File: src/rtl/fp_cmp_pkg.sv
`default_nettype none
// ============================================================================
// Module      : fp_cmp_pkg
// Description : FloPoCo 11/16 word layout, exception encodings and tag sizing
//               shared by the comparator scheduler and its core.
// Revision    : 1.0 - initial release
// ============================================================================
package fp_cmp_pkg;

    localparam int WIDTH_DEF = 30;

    localparam int EXN_HI   = 29;
    localparam int EXN_LO   = 28;
    localparam int SIGN_BIT = 27;
    localparam int EXP_HI   = 26;
    localparam int EXP_LO   = 16;
    localparam int FRAC_HI  = 15;

    localparam logic [1:0] EXN_ZERO = 2'b00;
    localparam logic [1:0] EXN_NORM = 2'b01;
    localparam logic [1:0] EXN_INF  = 2'b10;
    localparam logic [1:0] EXN_NAN  = 2'b11;

    function automatic int tag_w(input int n);
        return (n <= 2) ? 1 : $clog2(n);
    endfunction

endpackage
`default_nettype wire

File: src/rtl/fp_le_core.sv
`default_nettype none
// ============================================================================
// Module      : fp_le_core
// Description : Pipelined a - b on FloPoCo 11/16 words, reduced to the a <= b
//               decision from the exception and sign fields of the difference.
// Revision    : 1.0 - initial release
// ============================================================================
module fp_le_core
    import fp_cmp_pkg::*;
#(
    parameter int WIDTH   = WIDTH_DEF,
    parameter int CMP_LAT = 3
) (
    input  logic             clk,
    input  logic             rst,
    input  logic [WIDTH-1:0] i_a,
    input  logic [WIDTH-1:0] i_b,
    output logic             o_le
);

    logic [WIDTH-1:0] r_a;
    logic [WIDTH-1:0] r_b;
    logic [1:0]       w_exn_a, w_exn_b, w_r_exn;
    logic             w_sgn_a, w_sgn_b, w_r_sgn;
    logic [27:0]      w_ext_a, w_ext_b, w_key_a, w_key_b;
    logic [28:0]      w_diff;
    logic             w_le;

    always_ff @(posedge clk or posedge rst) begin
        if (rst) begin
            r_a <= '0;
            r_b <= '0;
        end else begin
            r_a <= i_a;
            r_b <= i_b;
        end
    end

    // Finite operands map to a signed key (zero -> 0) so one subtraction
    // yields the sign and zero-ness of the difference.
    always_comb begin
        w_exn_a = r_a[EXN_HI:EXN_LO];
        w_exn_b = r_b[EXN_HI:EXN_LO];
        w_sgn_a = r_a[SIGN_BIT];
        w_sgn_b = r_b[SIGN_BIT];
        w_ext_a = (w_exn_a == EXN_ZERO) ? '0 : {1'b0, r_a[EXP_HI:0]};
        w_ext_b = (w_exn_b == EXN_ZERO) ? '0 : {1'b0, r_b[EXP_HI:0]};
        w_key_a = w_sgn_a ? (~w_ext_a + 28'd1) : w_ext_a;
        w_key_b = w_sgn_b ? (~w_ext_b + 28'd1) : w_ext_b;
        w_diff  = {w_key_a[27], w_key_a} - {w_key_b[27], w_key_b};

        w_r_exn = EXN_NORM;
        w_r_sgn = w_diff[28];
        if (w_exn_a == EXN_NAN || w_exn_b == EXN_NAN) begin
            w_r_exn = EXN_NAN;
            w_r_sgn = 1'b0;
        end else if (w_exn_a == EXN_INF && w_exn_b == EXN_INF) begin
            w_r_exn = (w_sgn_a == w_sgn_b) ? EXN_NAN : EXN_INF;
            w_r_sgn = w_sgn_a;
        end else if (w_exn_a == EXN_INF) begin
            w_r_exn = EXN_INF;
            w_r_sgn = w_sgn_a;
        end else if (w_exn_b == EXN_INF) begin
            w_r_exn = EXN_INF;
            w_r_sgn = ~w_sgn_b;
        end else if (w_diff == '0) begin
            w_r_exn = EXN_ZERO;
            w_r_sgn = 1'b0;
        end

        case (w_r_exn)
            EXN_ZERO: w_le = 1'b1;
            EXN_NORM,
            EXN_INF:  w_le = w_r_sgn;
            default:  w_le = 1'b0;
        endcase
    end

    generate
        if (CMP_LAT == 1) begin : g_lat1
            assign o_le = w_le;
        end else begin : g_latn
            logic [CMP_LAT-2:0] r_le_sr;
            always_ff @(posedge clk or posedge rst) begin
                if (rst) begin
                    r_le_sr <= '0;
                end else begin
                    r_le_sr[0] <= w_le;
                    for (int k = 1; k < CMP_LAT - 1; k++) begin
                        r_le_sr[k] <= r_le_sr[k-1];
                    end
                end
            end
            assign o_le = r_le_sr[CMP_LAT-2];
        end
    endgenerate

endmodule
`default_nettype wire

File: src/rtl/fp_cmp_scheduler.sv
`default_nettype none
// ============================================================================
// Module      : fp_cmp_scheduler
// Description : Round-robin sharing of one pipelined a <= b comparator among
//               NUM_REQ requesters, with per-requester response registers.
//               Optional operand NaN flagging: define FP_CMP_SCHED_NAN_EN.
// Revision    : 1.0 - initial release
// ============================================================================
module fp_cmp_scheduler
    import fp_cmp_pkg::*;
#(
    parameter int NUM_REQ = 4,
    parameter int WIDTH   = WIDTH_DEF,
    parameter int CMP_LAT = 3
) (
    input  logic                     clk,
    input  logic                     rst,
    input  logic [NUM_REQ-1:0]       req_valid,
    output logic [NUM_REQ-1:0]       req_ready,
    input  logic [NUM_REQ*WIDTH-1:0] req_a,
    input  logic [NUM_REQ*WIDTH-1:0] req_b,
    output logic [NUM_REQ-1:0]       rsp_valid,
    output logic [NUM_REQ-1:0]       rsp_le,
    input  logic [NUM_REQ-1:0]       rsp_ready,
    output logic [NUM_REQ-1:0]       rsp_nan,
    output logic                     busy
);

    localparam int TAG_W = tag_w(NUM_REQ);

    typedef struct packed {
        logic             valid;
        logic [TAG_W-1:0] idx;
    } tag_t;

    logic [TAG_W-1:0]   r_ptr;
    logic [NUM_REQ-1:0] r_out;
    logic [NUM_REQ-1:0] r_rsp_valid;
    logic [NUM_REQ-1:0] r_rsp_le;
    tag_t               r_tag [CMP_LAT];

    logic [NUM_REQ-1:0] w_elig;
    logic [NUM_REQ-1:0] w_grant;
    logic [NUM_REQ-1:0] w_consume;
    logic [TAG_W:0]     w_cand;
    logic [TAG_W-1:0]   w_gnt_idx;
    logic               w_gnt_any;
    logic [WIDTH-1:0]   w_a;
    logic [WIDTH-1:0]   w_b;
    logic               w_core_le;
    logic               w_le_fin;
    tag_t               w_last;

    // Outstanding covers both the pipe and an unconsumed response.
    assign w_elig    = rst ? '0 : (req_valid & ~r_out);
    assign w_consume = r_rsp_valid & rsp_ready;

    always_comb begin
        w_cand    = '0;
        w_gnt_idx = '0;
        w_gnt_any = 1'b0;
        for (int k = 1; k <= NUM_REQ; k++) begin
            w_cand = {1'b0, r_ptr} + (TAG_W+1)'(k);
            if (w_cand >= (TAG_W+1)'(NUM_REQ)) begin
                w_cand = w_cand - (TAG_W+1)'(NUM_REQ);
            end
            if (!w_gnt_any && w_elig[w_cand[TAG_W-1:0]]) begin
                w_gnt_any = 1'b1;
                w_gnt_idx = w_cand[TAG_W-1:0];
            end
        end
        w_grant = w_gnt_any ? (NUM_REQ'(1) << w_gnt_idx) : '0;
    end

    assign req_ready = w_grant;
    assign w_a       = req_a[w_gnt_idx*WIDTH +: WIDTH];
    assign w_b       = req_b[w_gnt_idx*WIDTH +: WIDTH];

    fp_le_core #(
        .WIDTH   (WIDTH),
        .CMP_LAT (CMP_LAT)
    ) u_core (
        .clk  (clk),
        .rst  (rst),
        .i_a  (w_a),
        .i_b  (w_b),
        .o_le (w_core_le)
    );

    always_ff @(posedge clk or posedge rst) begin
        if (rst) begin
            for (int k = 0; k < CMP_LAT; k++) begin
                r_tag[k] <= '0;
            end
        end else begin
            r_tag[0].valid <= w_gnt_any;
            r_tag[0].idx   <= w_gnt_idx;
            for (int k = 1; k < CMP_LAT; k++) begin
                r_tag[k] <= r_tag[k-1];
            end
        end
    end

    assign w_last = r_tag[CMP_LAT-1];

`ifdef FP_CMP_SCHED_NAN_EN
    logic               w_nan_in;
    logic [CMP_LAT-1:0] r_nan_sr;
    logic [NUM_REQ-1:0] r_rsp_nan;

    assign w_nan_in = (w_a[EXN_HI:EXN_LO] == EXN_NAN) || (w_b[EXN_HI:EXN_LO] == EXN_NAN);

    always_ff @(posedge clk or posedge rst) begin
        if (rst) begin
            r_nan_sr <= '0;
        end else begin
            r_nan_sr[0] <= w_nan_in;
            for (int k = 1; k < CMP_LAT; k++) begin
                r_nan_sr[k] <= r_nan_sr[k-1];
            end
        end
    end

    assign w_le_fin = w_core_le & ~r_nan_sr[CMP_LAT-1];

    always_ff @(posedge clk or posedge rst) begin
        if (rst) begin
            r_rsp_nan <= '0;
        end else if (w_last.valid) begin
            r_rsp_nan[w_last.idx] <= r_nan_sr[CMP_LAT-1];
        end
    end

    assign rsp_nan = r_rsp_nan;
`else
    assign w_le_fin = w_core_le;
    assign rsp_nan  = '0;
`endif

    // Tags in flight are unique, so landing and consuming never hit one slot.
    always_ff @(posedge clk or posedge rst) begin
        if (rst) begin
            r_ptr       <= TAG_W'(NUM_REQ - 1);
            r_out       <= '0;
            r_rsp_valid <= '0;
            r_rsp_le    <= '0;
        end else begin
            r_out       <= r_out & ~w_consume;
            r_rsp_valid <= r_rsp_valid & ~w_consume;
            if (w_gnt_any) begin
                r_ptr            <= w_gnt_idx;
                r_out[w_gnt_idx] <= 1'b1;
            end
            if (w_last.valid) begin
                r_rsp_valid[w_last.idx] <= 1'b1;
                r_rsp_le[w_last.idx]    <= w_le_fin;
            end
        end
    end

    assign rsp_valid = r_rsp_valid;
    assign rsp_le    = r_rsp_le;
    assign busy      = |r_out;

endmodule
`default_nettype wire

File: config.mk
export PLATFORM = ihp-sg13g2
export DESIGN_NAME = fp_cmp_scheduler
export DESIGN_NICKNAME = d
export VERILOG_FILES = /design/src/rtl/fp_cmp_pkg.sv /design/src/rtl/fp_le_core.sv /design/src/rtl/fp_cmp_scheduler.sv
export SDC_FILE = /design/constraint.sdc
export NUM_CORES = 1
export LEC_CHECK = 0
export BUFFER_PORTS_ARGS = -buffer_cell sg13g2_buf_1
export CAP_MARGIN = 0
export CORE_MARGIN = 20
export CORE_UTILIZATION = 55
export DETAILED_ROUTE_END_ITERATION = 8
export MAX_ROUTING_LAYER = Metal4
export PLACE_DENSITY = 0.95
export SLEW_MARGIN = 0
export SYNTH_ARGS = -nofsm -noshare
export SYNTH_HDL_FRONTEND = slang
export SYNTH_SLANG_ARGS = --single-unit
File: constraint.sdc
create_clock -name clk -period 4.1 [get_ports clk]
set_input_delay 0.82 -clock clk [delete_from_list [all_inputs] [get_ports clk]]
set_output_delay 0.82 -clock clk [all_outputs]
set_load 0.05 [all_outputs]
---- Yosys cells after proc, flatten, opt, wreduce, memory -nomap -nowiden ----
Index checks and enable logic that the tools add are counted.
storage, ports and cells
  register bits after elaboration ......... 85
  bits of input ports ..................... 250
  output and inout bits ................... 17
  word-level logic and storage cells ...... 119
cells by class
  add/sub/neg operators ................... 11
  $mul .................................... 1
  $lt $le $gt $ge ......................... 12
  equal/unequal tests ..................... 7
  shift operators ......................... 3
  multiplexer cells ....................... 45
  bitwise logic cells ..................... 11
  reduce and logical (&&, ||, !) cells .... 16
operator list
  operator                 count
  $shiftx A120 B8 Y30      2
  $add A28 B1 Y28 const B  2
  $mux W28                 2
  $not A28 Y28             2
  $mux W27                 2
  $logic_not A29 Y1        1
  $sub A28 B28 Y29         1
  $mux W2                  12
  $lt A2 B3 Y1 const B     6
  $mux W1                  17
  $and A4 B4 Y4            4
  $mux W4                  4
  $ge A3 B3 Y1 const B     4
  $eq A2 B2 Y1 const B     5
  $bmux W1 S2              4
  $not A4 Y4               2
  $or A4 B4 Y4             2
  $sub A2 B1 Y2 const B    4
  $add A2 B2 Y3 const B    2
  $logic_and A1 B1 Y1      6
  $logic_not A2 Y1         3
  $mul A2 B4 Y6 const B    1
  $bwmux W4                1
  $demux W1 S2             2
  12 further kinds         15

---- Depth between registers and ports, before layout ----
Gate-level depths: netlist of run 1.
  word-level depth ........................ 21
  gate-level depth with buffers ........... 21
  gate-level depth less buffers ........... 16

---- Hierarchy ----
Synthesis of run 1 repeated with hierarchy kept, for this count alone.
unflattened totals
  cell total of the unflattened synthesis .. 1464
  area, all modules ....................... 18643.5 µm²
by module, submodules not included
  module            instances  cells an instance  area each (µm²)  sequential area each (µm²)
  fp_le_core        1          721                9675.9           3037.3
  fp_cmp_scheduler  1          743                8967.6           1126.7

---- Least setup slack after synthesis of run 1 ----
No wires, ideal clock.
  path type ............................... input -> output
  start point ............................. input rst
  end point ............................... output req_ready[0]
  data arrival time ....................... 3.276 ns
  data required time ...................... 3.280 ns
  setup slack ............................. 0.004 ns
  stages .................................. 7
  buffers on the path ..................... 2
  cells stage by stage .................... buf_1 -> inv_1 -> nand4_1 -> nand2_1 -> buf_1 -> inv_1 -> nor3_1
on the way
  cells in the longest elaborated chain, start to end .. 15
  elaborated cells on any way between the ends .. 25
  classes of those cells .................. shift (1); mux (18); reduce/logical (6)
ends and longest elaborated chain
  element                        line                    RTL
  start: declaration             fp_cmp_scheduler.sv:17  input logic rst,
  $mux W4 *                      fp_cmp_scheduler.sv:55  assign w_elig = rst ? '0 : (req_valid & ~r_out);
  $bmux W1 S2                    fp_cmp_scheduler.sv:67  if (!w_gnt_any && w_elig[w_cand[TAG_W-1:0]]) begin
  $mux W1 (not written as such)  fp_cmp_scheduler.sv:67
  $mux W1                        fp_cmp_scheduler.sv:67
  $logic_not A1 Y1               fp_cmp_scheduler.sv:67
  $logic_and A1 B1 Y1            fp_cmp_scheduler.sv:67
  $mux W1                        fp_cmp_scheduler.sv:67
  $logic_not A1 Y1               fp_cmp_scheduler.sv:67
  $logic_and A1 B1 Y1            fp_cmp_scheduler.sv:67
  $mux W1                        fp_cmp_scheduler.sv:67
  $logic_not A1 Y1               fp_cmp_scheduler.sv:67
  $logic_and A1 B1 Y1            fp_cmp_scheduler.sv:67
  $mux W2 *                      fp_cmp_scheduler.sv:67
  via w_gnt_idx[0]               fp_cmp_scheduler.sv:46  logic [TAG_W-1:0] w_gnt_idx;
  $shl A1 B2 Y4 *                fp_cmp_scheduler.sv:72  w_grant = w_gnt_any ? (NUM_REQ'(1) << w_gnt_idx) : '0;
  $mux W4 *                      fp_cmp_scheduler.sv:72
  end: declaration               fp_cmp_scheduler.sv:19  output logic [NUM_REQ-1:0] req_ready,
Mark *: on every way through the listed nets, which the timed path passes. The rest lies on a longest branch. The select of a mux whose other input is x is not followed.

---- Final worst setup path of run 1 ----
  start point ............................. register u_core.r_b[0]
  end point ............................... register u_core.g_latn.r_le_sr[0]
on the way
  cells in the longest elaborated chain, start to end .. 14
  elaborated cells on any way between the ends .. 21
  classes of those cells .................. add/sub (2); eq/ne (2); mux (13); bitwise (1); reduce/logical (3)
ends and longest elaborated chain
  element                                              line              RTL
  start: declaration                                   fp_le_core.sv:22  logic [WIDTH-1:0] r_b;
  start signal: assignment                             fp_le_core.sv:35  r_b <= i_b;
  $mux W27 *                                           fp_le_core.sv:47  w_ext_b = (w_exn_b == EXN_ZERO) ? '0 : {1'b0, r_b[EXP_HI:0]};
  $not A28 Y28                                         fp_le_core.sv:49  w_key_b = w_sgn_b ? (~w_ext_b + 28'd1) : w_ext_b;
  $add A28 B1 Y28                                      fp_le_core.sv:49
  $mux W28 *                                           fp_le_core.sv:49
  $sub A28 B28 Y29 *                                   fp_le_core.sv:50  w_diff = {w_key_a[27], w_key_a} - {w_key_b[27], w_key_b};
  $logic_not A29 Y1                                    fp_le_core.sv:66  end else if (w_diff == '0) begin
  $mux W1                                              fp_le_core.sv:66
  $mux W2                                              fp_le_core.sv:63  end else if (w_exn_b == EXN_INF) begin
  $mux W2                                              fp_le_core.sv:60  end else if (w_exn_a == EXN_INF) begin
  $mux W2                                              fp_le_core.sv:57  end else if (w_exn_a == EXN_INF && w_exn_b == EXN_INF) begin
  $mux W2                                              fp_le_core.sv:54  if (w_exn_a == EXN_NAN || w_exn_b == EXN_NAN) begin
  $eq A2 B1 Y1 / $eq A2 B2 Y1 (equally long branches)  fp_le_core.sv:71  case (w_r_exn)
  $reduce_or A2 Y1                                     fp_le_core.sv:71
  $pmux W1 S2 *                                        fp_le_core.sv:71
  via u_core.w_le                                      fp_le_core.sv:27  logic w_le;
  end signal: assignment                               fp_le_core.sv:88  r_le_sr[0] <= w_le;
  end signal: indexed assignment                       fp_le_core.sv:90  r_le_sr[k] <= r_le_sr[k-1];
  end: declaration                                     fp_le_core.sv:83  logic [CMP_LAT-2:0] r_le_sr;
Mark *: on every way through the listed nets, which the timed path passes. The rest lies on a longest branch.
A chain may end at the register's enable or synchronous reset.

==> metrics.md, run 1 <==
| Metric | Value |
|---|---|
| Antenna fix cells | 0 |
| RSZ-0062 raised after global routing | false |
| DP Wirelength | about 31 mm |
| Worst slew margin | 81.30% |
| GRT Util Overall | between 10% and 20% |
| Max-cap violations | 0 |
| Vias in the first global route | around 8400 |
| Rows | 41 |
| CTS tree | built |
| CP Max Fanout | 8 |
| Synth top area cells | dfrbpq_1 30%, mux4_1 16%, a21oi_1 4.1%, nor2_1 3.8%, o21ai_1 3.7% |
| Share of layout cells above drive strength 1 | under 10% |
| First-pass GRT wire length | approximately 62 mm |
| Setup bufs post-CTS | 0 |
| Crit Path Class | reg -> reg |
| Post-synth top flop | dfrbpq_1 |
| Routed vias | 8836 |
| Initial antenna violation count | 0 |
| Initial cell density of the core | 56.44% |
| XOR/XNOR Fraction of Synth Area | under 10% |
| ANT nets after route | 0 |
| Arr. time, crit path | 3690 ps |
| Clk_skew | just under 6 ps |
| WL/cell | 36.19 um |
| Metal4 WL | roughly 6.2 mm |
| Commonest non-fill, non-tap cell in the layout | buf_1 |
| Synth-to-Final Area Change | 16.98% |
| Worst slew pin tran | between 400 and 500 ps |
| Seq/Total Area, Yosys | between 30% and 40% |
| Type of element capturing the critical path | register |
| Status | finished, violations left |
| Clock Latency Late Sink | around 300 ps |
| Metal2 Routed Length | ~19 mm |
| Yosys cell types | just over 40 |
| Yosys top cell area share | 30.05% |
| Pin count of the biggest net entering global routing | 17 |
| PostCTS Resize Cnt | 0 |
| Hold-fix buffers, CTS | 0 |
| Worst Setup Start Kind | register |
| Slowest CP cell | nand4_1 |
| Drt total wl | 42.09 mm |
| Crit path time final | 3533 ps |
| Compound-Gate Fraction of Synth Area | between 10 and 15% |
| Fin. max-slew vios | 0 |
| Highest-count cells in the layout ignoring fill and taps | 326 x buf_1, 85 x dfrbpq_1, 72 x nor2_1 |
| CORE AREA | ~0.025 sq mm |
| Tap cells | 0 |
| Synth area leader | dfrbpq_1 |
| Die Wd | a little under 200 um |
| Crit path largest cell delay | 400 ps |
| Seq cells post-synth | 85 |
| HP Class | reg -> reg |
| Post-Syn Instances | between 800 and 900 |
| Clk pin slew, worst setup/hold paths | 30 ps |
| Metal3 wire length | ~17 mm |
| Simple-Gate Fraction of Synth Area | 25.85% |
| H-tree levels | 4 |
| Synthesized area | 0.01386 sq mm |
| Req. time, crit path | 4260 ps |
| Mux contribution to synthesized area | 19.42% |
| Period utilization | 86.17% |
| Worst hold stages | 0 |
| Violated checks | max-fanout violations |
| Setup violations, final | 0 |
| Total grt overflow | 0 |
| Worst R2R Path Depth | 17 |
| Port bufs | about 260 |
| DRC Markers | 0 |
| Largest family of logic cells by synthesized area | simple AND/OR/NAND/NOR gates |
| Setup TNS | 0 ps |
| Num CTS Buffers | 17 |
| Clock Tree Buf Depth | 2 |
| Die Ht | just under 200 um |
| Ys Warns | 1 |
| Count of final hold-check violations | 0 |
| Gp weighted congestion | 0.8525 |
| TritonCTS Sinks | 85 |
| Avg Inst Size Synth | about 16 sq um |
| Final Util | 66.03% |
| Clock Root Buffer | buf_8 |
| Max-fanout violation count | 1 |
| Number of vias per cell | approximately 7.6 |
| First drt pass iteration count | 5 |
| Fmax | between 0.2 and 0.3 GHz |
| Die area | a little under 0.04 sq mm |
| Nets | approximately 1400 |
| DR iter-0 viols | 920 |
| Crit-path cells | nor4_2, buf_1, nand4_1, a21oi_1, nand3b_1, nand4_1, xnor2_1, or2_1, and2_1, nor3_1, a21oi_1, nor4_1, nor2b_1, nand3_1, nor4_1, a21oi_2, o21ai_1 |
| Num ports | approximately 270 |
==> registers in the layout, summed over array words and instances (netlist names) <==
| register | count |
|---|---|
| u_core.r_a | 30 |
| u_core.r_b | 30 |
| r_tag | 9 |
| r_out | 4 |
| rsp_le | 4 |
| rsp_valid | 4 |
| r_ptr | 2 |
| u_core.g_latn.r_le_sr | 2 |
==> worst paths after layout <==
| kind | startpoint | end | slack (ps) |
|---|---|---|---|
| max | u_core.r_b[0]$_DFF_PP0_ | u_core.g_latn.r_le_sr[0]$_DFF_PP0_ | 570 |
| min in group asynchronous | rst | u_core.r_b[0]$_DFF_PP0_ | 1150 |
| min | r_tag[6]$_DFF_PP0_ | r_tag[3]$_DFF_PP0_ | 190 |
| min reg2reg | r_tag[6]$_DFF_PP0_ | r_tag[3]$_DFF_PP0_ | 190 |
| max reg2reg | u_core.r_b[0]$_DFF_PP0_ | u_core.g_latn.r_le_sr[0]$_DFF_PP0_ | 570 |
| max in group asynchronous | rst | u_core.r_a[14]$_DFF_PP0_ | 1870 |
==> worst max-delay path, delay by kind of cell, from the launching register on <==
family	cells	cell delay, ps
buffers and inverters	1	220
AOI/OAI and AO/OA	4	580
and+or+nand+nor	11	2130
xor gates and xnor gates	1	230
DFF	1	230
==> area by class of cell <==
type / instances / area (sq um)
Clock buffer: 17 / 749.3
Tie cell: 4 / 29.03
Fill cell: 1047 / 8339
Timing Repair Buffer: 326 / 2366
Multi-Input combinational cell: 674 / 8584
Inverter: 46 / 257.6
Sequential cell: 85 / 4164
Clock inverter: 11 / 59.88
==> per-layer routing <==
metal | GRT usage (%) | vias to the layer above | share of wire [%]
Metal1 | - | 3874 | -
Metal2 | 35.46 | 4078 | 46
Metal3 | 18.95 | 884 | 39
Metal4 | 3.461 | 0 | 15
Metal5 | - | - | 0
==> synth_stat cells (2+ instances only) <==
library cell  count
nor4_2            2
buf_1            40
nor2_1           72
dfrbpq_1         85
or2_2             2
nor4_1           14
buf_4            16
mux2_2            3
buf_2            12
nand3b_1         11
a21oi_2           5
nand2_1          68
or2_1            19
nand3_1          40
or4_1            11
nand2b_1         18
a21o_1           17
nor2b_1           8
nand2_2           3
buf_8             9
o21ai_1          57
inv_1            44
or3_1            16
and2_1           27
and3_1            7
mux2_1           19
nor3_1           32
a221oi_1         19
nand4_1          19
xnor2_1          32
xor2_1            8
and4_1            6
nor2_2            4
nor3_2            4
a22oi_1           8
mux4_1           60
a21oi_1          62
==> kinds of logic after synthesis <==
kind of cell	count (synthesis)
flops	85
xor+xnor	40
simple gates	384
other cells	1
mux	82
compound gates	168
buf+inv	123
==> stage by stage <==
stage	std cells	hold slack, ps	cell area, sq um	worst slack (ps)
6_report	1163	193.4	16210	567.0
5_1_grt	1163	186.4	16210	403.3
4_1_cts	1163	186.4	16210	711.0
3_5_place_dp	1135	192.1	15400	856.3
3_3_place_gp	1135	183.7	15400	1026
2_1_floorplan	886	183.6	13880	3.913
Power of run 1 is left out: the tool's default activity adds up to more than one toggle a clock period on the data nets, which glitch-free logic cannot reach.
==> inputs of run 2 (changes only) <==
--- a/config.mk
+++ b/config.mk
@@ -12,6 +12,7 @@
 export DETAILED_ROUTE_END_ITERATION = 8
 export MAX_ROUTING_LAYER = Metal4
 export PLACE_DENSITY = 0.95
+export REMOVE_ABC_BUFFERS = 1
 export SLEW_MARGIN = 0
 export SYNTH_ARGS = -nofsm -noshare
 export SYNTH_HDL_FRONTEND = slang
==> metrics.md, run 2 (same netlist as run 1, synthesis figures left out) <==
| Metric | Value |
|---|---|
| DR iter-0 viols | 711 (was 920) |
| Port bufs | 262 (unchanged) |
| Placed insts | 1134 (was 1135) |
| Worst slew pin tran | 429.7 ps (was 469.0 ps) |
| Share of layout cells above drive strength 1 | 3.701% (was 3.697%) |
| Vias in the first global route | 7908 (was 8364) |
| Num CTS Buffers | 17 (unchanged) |
| Drt total wl | 36.67 mm (was 42.09 mm) |
| Worst slew margin | 82.86% (was 81.30%) |
| Clk_skew | 9.672 ps (was 5.877 ps) |
| Number of vias per cell | 7.136 (was 7.598) |
| FF/Latch Area | 0.004164 sq mm (unchanged) |
| Num ports | 267 (unchanged) |
| PostCTS Resize Cnt | 0 (unchanged) |
| Filler Cells Inserted | 1132 (was 1047) |
| Initial cell density of the core | 56.44% (unchanged) |
| R2r setup slk | 810 ps (was 570 ps) |
| Worst Setup Start Kind | register (unchanged) |
| Type of element capturing the critical path | register (unchanged) |
| Commonest non-fill, non-tap cell in the layout | buf_1 (unchanged) |
| Die area | 0.03949 sq mm (unchanged) |
| Pin count of the biggest net entering global routing | 17 (unchanged) |
| Fmax | 0.3038 GHz (was 0.2830 GHz) |
| Max-fanout violation count | 1 (unchanged) |
| HP Class | reg -> reg (unchanged) |
| Crit path time final | 3292 ps (was 3533 ps) |
| Count of final hold-check violations | 0 (unchanged) |
| Clk pin slew, worst setup/hold paths | 30 ps (about the same) |
| Gp weighted congestion | 0.8206 (was 0.8525) |
| RSZ-0062 raised after global routing | false (unchanged) |
| Violated checks | max-fanout violations (unchanged) |
| Die Wd | 198.7 um (unchanged) |
| Final Cell Area | 0.01620 sq mm (was 0.01621 sq mm) |
| Crit Path Class | reg -> reg (unchanged) |
| Clock Latency Late Sink | 300 ps (about the same) |
| Req. time, crit path | 4270 ps (was 4260 ps) |
| Routed vias | 8292 (was 8836) |
| Highest-count cells in the layout ignoring fill and taps | 325 x buf_1, 85 x dfrbpq_1, 72 x nor2_1 (was 326 x buf_1, 85 x dfrbpq_1, 72 x nor2_1) |
| Multi-input logic area | 0.008584 sq mm (unchanged) |
| First drt pass iteration count | 5 (unchanged) |
| Worst R2R Path Depth | 17 (unchanged) |
| Setup bufs post-CTS | 0 (unchanged) |
| Crit. Startpoint | u_core.r_b[0]$_DFF_PP0_ (unchanged) |
| H-tree levels | 4 (unchanged) |
| Largest registers | u_core.r_a (30), u_core.r_b (30), r_tag (9) (unchanged) |
| WL/cell | 31.56 um (was 36.19 um) |
| DRC Markers | 0 (unchanged) |
| Tap cells | 0 (unchanged) |
| Antenna fix cells | 0 (unchanged) |
| Clock Tree Buf Depth | 2 (unchanged) |
| Setup violations, final | 0 (unchanged) |
| Hold-fix buffers, CTS | 0 (unchanged) |
| ANT nets after route | 0 (unchanged) |
| Status | finished, violations left (unchanged) |
| Clock Root Buffer | buf_8 (unchanged) |
| CTS tree | built (unchanged) |
| Post-DP Area | 0.01539 sq mm (was 0.01540 sq mm) |
| CP Max Fanout | 8 (unchanged) |
| Setup TNS | 0 ps (unchanged) |
| CP Capture Point | u_core.g_latn.r_le_sr[0]$_DFF_PP0_ (unchanged) |
| Post-Layout Cell Count | 1162 (was 1163) |
| CORE AREA | 0.02455 sq mm (unchanged) |
| Initial antenna violation count | 0 (unchanged) |
| First-pass GRT wire length | 55.32 mm (was 61.88 mm) |
| Nets | 1403 (was 1404) |
| Synth-to-Final Area Change | 16.93% (was 16.98%) |
| GRT Util Overall | 16.83% (was 19.26%) |
| Period utilization | 80.29% (was 86.17%) |
| Arr. time, crit path | 3460 ps (was 3690 ps) |
| DP Wirelength | 29.20 mm (was 31.39 mm) |
| TritonCTS Sinks | 85 (unchanged) |
| Rows | 41 (unchanged) |
| Die Ht | 198.7 um (unchanged) |
| Worst flop-to-flop path endpoint | u_core.g_latn.r_le_sr[0]$_DFF_PP0_ (unchanged) |
| R2r startpoint | u_core.r_b[0]$_DFF_PP0_ (unchanged) |
| Max-cap violations | 0 (unchanged) |
| Fin. max-slew vios | 0 (unchanged) |
| Total grt overflow | 0 (unchanged) |
run 2: cell types whose count changed in the layout (fill, tap and decap cells not counted):
cell and delta:
buf_1 -1
run 2: worst min path at each step:
stage	from	to	slack, ps	cells after the start
after floorplan	r_tag[3]$_DFF_PP0_	r_tag[0]$_DFF_PP0_	180	0
after global placement	r_tag[6]$_DFF_PP0_	r_tag[3]$_DFF_PP0_	180	0
after detailed placement	r_tag[5]$_DFF_PP0_	r_tag[2]$_DFF_PP0_	180	0
after CTS	r_tag[5]$_DFF_PP0_	r_tag[2]$_DFF_PP0_	190	0
after global routing	r_tag[5]$_DFF_PP0_	r_tag[2]$_DFF_PP0_	190	0
final	r_tag[5]$_DFF_PP0_	r_tag[2]$_DFF_PP0_	190	0
run 2: layer usage:
layer	part of all wire (%)	wire length, um	up-vias	GRT usage (%)
Metal1	-	-	3869	-
Metal2	50	18420	3844	31.85
Metal3	41	14860	579	17.13
Metal4	9.2	3391	0	1.430
Metal5	0	0	-	-
run 2: critical path: stages (launching register included):
cell and delay, ps:
dfrbpq_1 230, nor4_2 220, buf_1 200, nand4_1 390, a21oi_1 270, nand3b_1 120
nand4_1 350, xnor2_1 220, or2_1 160, and2_1 90, nor3_1 90, a21oi_1 60
nor4_1 160, nor2b_1 130, nand3_1 110, nor4_1 210, a21oi_2 100, o21ai_1 50
run 2: cell type report:
| type | instances | share of cell area, % |
|---|---|---|
| inverter | 46 | 1.590 |
| multi-input combinational | 674 | 52.98 |
| clock inverter | 11 | 0.3695 |
| tie | 4 | 0.1792 |
| timing repair buffer | 325 | 14.56 |
| clock buffer | 17 | 4.625 |
| sequential | 85 | 25.70 |
run 2: stage by stage:
step	worst slack (ps)	utilization, %	hold WS (ps)
2_1_floorplan	-1486	-	183.6
3_3_place_gp	1076	62.71	183.9
3_5_place_dp	921.5	62.71	184.2
4_1_cts	894.9	66.00	192.0
5_1_grt	574.5	66.00	194.2
6_report	808.2	66.00	192.8
Power of run 2 is left out for the same reason.
==> inputs of run 3 (changes only) <==
--- a/config.mk
+++ b/config.mk
@@ -8,10 +8,10 @@
 export BUFFER_PORTS_ARGS = -buffer_cell sg13g2_buf_1
 export CAP_MARGIN = 0
 export CORE_MARGIN = 20
-export CORE_UTILIZATION = 55
+export CORE_UTILIZATION = 49
 export DETAILED_ROUTE_END_ITERATION = 8
 export MAX_ROUTING_LAYER = Metal4
-export PLACE_DENSITY = 0.95
+export PLACE_DENSITY = 0.9
 export REMOVE_ABC_BUFFERS = 1
 export SLEW_MARGIN = 0
 export SYNTH_ARGS = -nofsm -noshare
==> constraint.sdc (replaced) <==
create_clock -name clk -period 2.6 [get_ports clk]
set_input_delay 0.52 -clock clk [delete_from_list [all_inputs] [get_ports clk]]
set_output_delay 0.52 -clock clk [all_outputs]
set_load 0.05 [all_outputs]
==> metrics.md, run 3 (same netlist as run 1, synthesis figures left out) <==
| Metric | Value |
|---|---|
| Crit path time final | 2887 ps (was 3292 ps) |
| Metal2 Routed Length | 21.08 mm (was 18.42 mm) |
| TritonCTS Sinks | 85 (unchanged) |
| Clock Tree Buf Depth | 2 (unchanged) |
| RSZ-0062 raised after global routing | true (was false) |
| Metal4 WL | 5.028 mm (was 3.391 mm) |
| First-pass GRT wire length | 62.67 mm (was 55.32 mm) |
| Clock Latency Late Sink | 300 ps (about the same) |
| DR iter-0 viols | 907 (was 711) |
| Total grt overflow | 0 (unchanged) |
| Vias in the first global route | 8813 (was 7908) |
| Gp weighted congestion | 0.8151 (was 0.8206) |
| Clk_skew | 5.964 ps (was 9.672 ps) |
| CP Max Fanout | 4 (was 8) |
| Worst flop-to-flop path endpoint | u_core.g_latn.r_le_sr[0]$_DFF_PP0_ (unchanged) |
| Initial antenna violation count | 0 (unchanged) |
| Max-cap violations | 0 (unchanged) |
| Die Ht | 208.2 um (was 198.7 um) |
| Worst R2R Path Depth | 18 (was 17) |
| R2r setup slk | -290 ps (was 810 ps) |
| Tap cells | 0 (unchanged) |
| Crit Path Class | reg -> reg (unchanged) |
| Violated checks | max-fanout violations, negative setup slack (was max-fanout violations) |
| Share of layout cells above drive strength 1 | 7.794% (was 3.701%) |
| Pin count of the biggest net entering global routing | 17 (unchanged) |
| WL/cell | 31.56 um (about the same) |
| Die Wd | 208.2 um (was 198.7 um) |
| First drt pass iteration count | 5 (unchanged) |
| WHS | 202.4 ps (was 192.8 ps) |
| Multi-input logic area | 0.008691 sq mm (was 0.008584 sq mm) |
| DP Wirelength | 32.93 mm (was 29.20 mm) |
| Final worst setup slack | -287.4 ps (was 808.2 ps) |
| Synth-to-Final Area Change | 29.70% (was 16.93%) |
| Arr. time, crit path | 3050 ps (was 3460 ps) |
| Rows | 43 (was 41) |
| Status | finished, violations left (unchanged) |
| Period utilization | 111.1% (was 80.29%) |
| Worst Setup Start Kind | register (unchanged) |
| Drt total wl | 42.93 mm (was 36.67 mm) |
| Final Util | 65.81% (was 66.00%) |
| Hold path startpoint | r_tag[4]$_DFF_PP0_ (was r_tag[5]$_DFF_PP0_) |
| Clk pin slew, worst setup/hold paths | 30 ps (about the same) |
| Filler Cells Inserted | 1208 (was 1132) |
| Die area | 0.04333 sq mm (was 0.03949 sq mm) |
| R2r startpoint | u_core.r_a[10]$_DFF_PP0_ (was u_core.r_b[0]$_DFF_PP0_) |
| CORE AREA | 0.02731 sq mm (was 0.02455 sq mm) |
| Count of final hold-check violations | 0 (unchanged) |
| Antenna fix cells | 0 (unchanged) |
| Routed vias | 9383 (was 8292) |
| Number of vias per cell | 6.899 (was 7.136) |
| Max-fanout violation count | 1 (unchanged) |
| ANT nets after route | 0 (unchanged) |
| Largest registers | u_core.r_a (30), u_core.r_b (30), r_tag (9) (unchanged) |
| Num ports | 267 (unchanged) |
| CTS tree | built (unchanged) |
| Fmax | 0.3463 GHz (was 0.3038 GHz) |
| Worst slew pin tran | 365.2 ps (was 429.7 ps) |
| Metal3 wire length | 16.82 mm (was 14.86 mm) |
| Type of element capturing the critical path | register (unchanged) |
| Worst hold stages | 0 (unchanged) |
| Hold-fix buffers, CTS | 0 (unchanged) |
| Initial cell density of the core | 50.74% (was 56.44%) |
| Nets | 1601 (was 1403) |
| Port bufs | 262 (unchanged) |
| FF/Latch Area | 0.004171 sq mm (was 0.004164 sq mm) |
| Commonest non-fill, non-tap cell in the layout | buf_1 (unchanged) |
| Num CTS Buffers | 17 (unchanged) |
| WHS Endpoint | r_tag[1]$_DFF_PP0_ (was r_tag[2]$_DFF_PP0_) |
| H-tree levels | 4 (unchanged) |
| Highest-count cells in the layout ignoring fill and taps | 482 x buf_1, 81 x dfrbpq_1, 69 x nor2_1 (was 325 x buf_1, 85 x dfrbpq_1, 72 x nor2_1) |
| HP Class | reg -> reg (unchanged) |
| Setup violations, final | 1 (was 0) |
| DRC Markers | 0 (unchanged) |
| Worst slew margin | 85.44% (was 82.86%) |
| Fin. max-slew vios | 0 (unchanged) |
| Req. time, crit path | 2760 ps (was 4270 ps) |
| GRT Util Overall | 17.56% (was 16.83%) |
| Clock Root Buffer | buf_8 (unchanged) |
-- run 3: cell count changes in the layout (fill, tap and decap cells not counted), moves of 4 or more --
cell	delta
a21oi_1	-5
dfrbpq_2	+4
buf_4	+5
nor4_1	-4
nor4_2	+4
a21oi_2	+5
dfrbpq_1	-4
buf_1	+157
buf_8	+8
buf_2	+28
-- run 3: worst max-delay path by stage --
stage,from,to,slack (ps),depth (start not counted)
floorplan,req_valid[2],req_ready[1],-2390,10
global placement,u_core.r_a[0]$_DFF_PP0_,u_core.g_latn.r_le_sr[0]$_DFF_PP0_,-60,18
detailed placement,u_core.r_a[0]$_DFF_PP0_,u_core.g_latn.r_le_sr[0]$_DFF_PP0_,-230,18
CTS,u_core.r_a[0]$_DFF_PP0_,u_core.g_latn.r_le_sr[0]$_DFF_PP0_,-100,20
global route,u_core.r_b[2]$_DFF_PP0_,u_core.g_latn.r_le_sr[0]$_DFF_PP0_,-460,20
finish,u_core.r_a[10]$_DFF_PP0_,u_core.g_latn.r_le_sr[0]$_DFF_PP0_,-290,18
-- run 3: what timing repair did --
item,CTS,global route
endpoints found under the setup margin,1,1
pin swaps,27,11
gates cloned,0,0
gates resized for setup,27,5
setup buffers,21,7
-- run 3: through the flow --
stage	cell area (sq um)	setup WS (ps)	std cells	setup TNS [ps]
floorplan	13030	-2386	809	-100390
global placement	16770	-63.29	1304	-63.29
detailed placement	16770	-234.2	1304	-234.2
CTS	17900	-102.7	1353	-102.7
global route	17970	-460.3	1360	-460.3
finish	17970	-287.4	1360	-287.4
-- run 3: critical path, stage by stage, from the launching register on --
cell and delay (ps):
dfrbpq_1 220, or3_1 250, nor3_2 220, buf_1 160, a221oi_1 150, nand3_1 90
a21oi_1 70, a22oi_1 100, nand3_1 130, o21ai_1 240, buf_1 140, a21oi_2 60
a21o_1 130, buf_1 90, nand2b_1 110, nand4_1 90, nand3_1 140, or4_1 240
o21ai_1 110
-- run 3: layout make-up --
cell class / instances / share of cell area, %
multi-input combinational: 674 / 48.36
clock buffer: 17 / 4.170
tie: 4 / 0.1615
clock inverter: 11 / 0.3332
sequential: 85 / 23.21
timing repair buffer: 523 / 22.33
inverter: 46 / 1.434
-- run 3: metal layers --
layer	part of all wire, %	vias up	global-route usage [%]
Metal2	49	4327	32.83
Metal5	0	-	-
Metal1	-	4269	-
Metal4	12	0	2.233
Metal3	39	787	17.60
Power of run 3 is left out for the same reason.
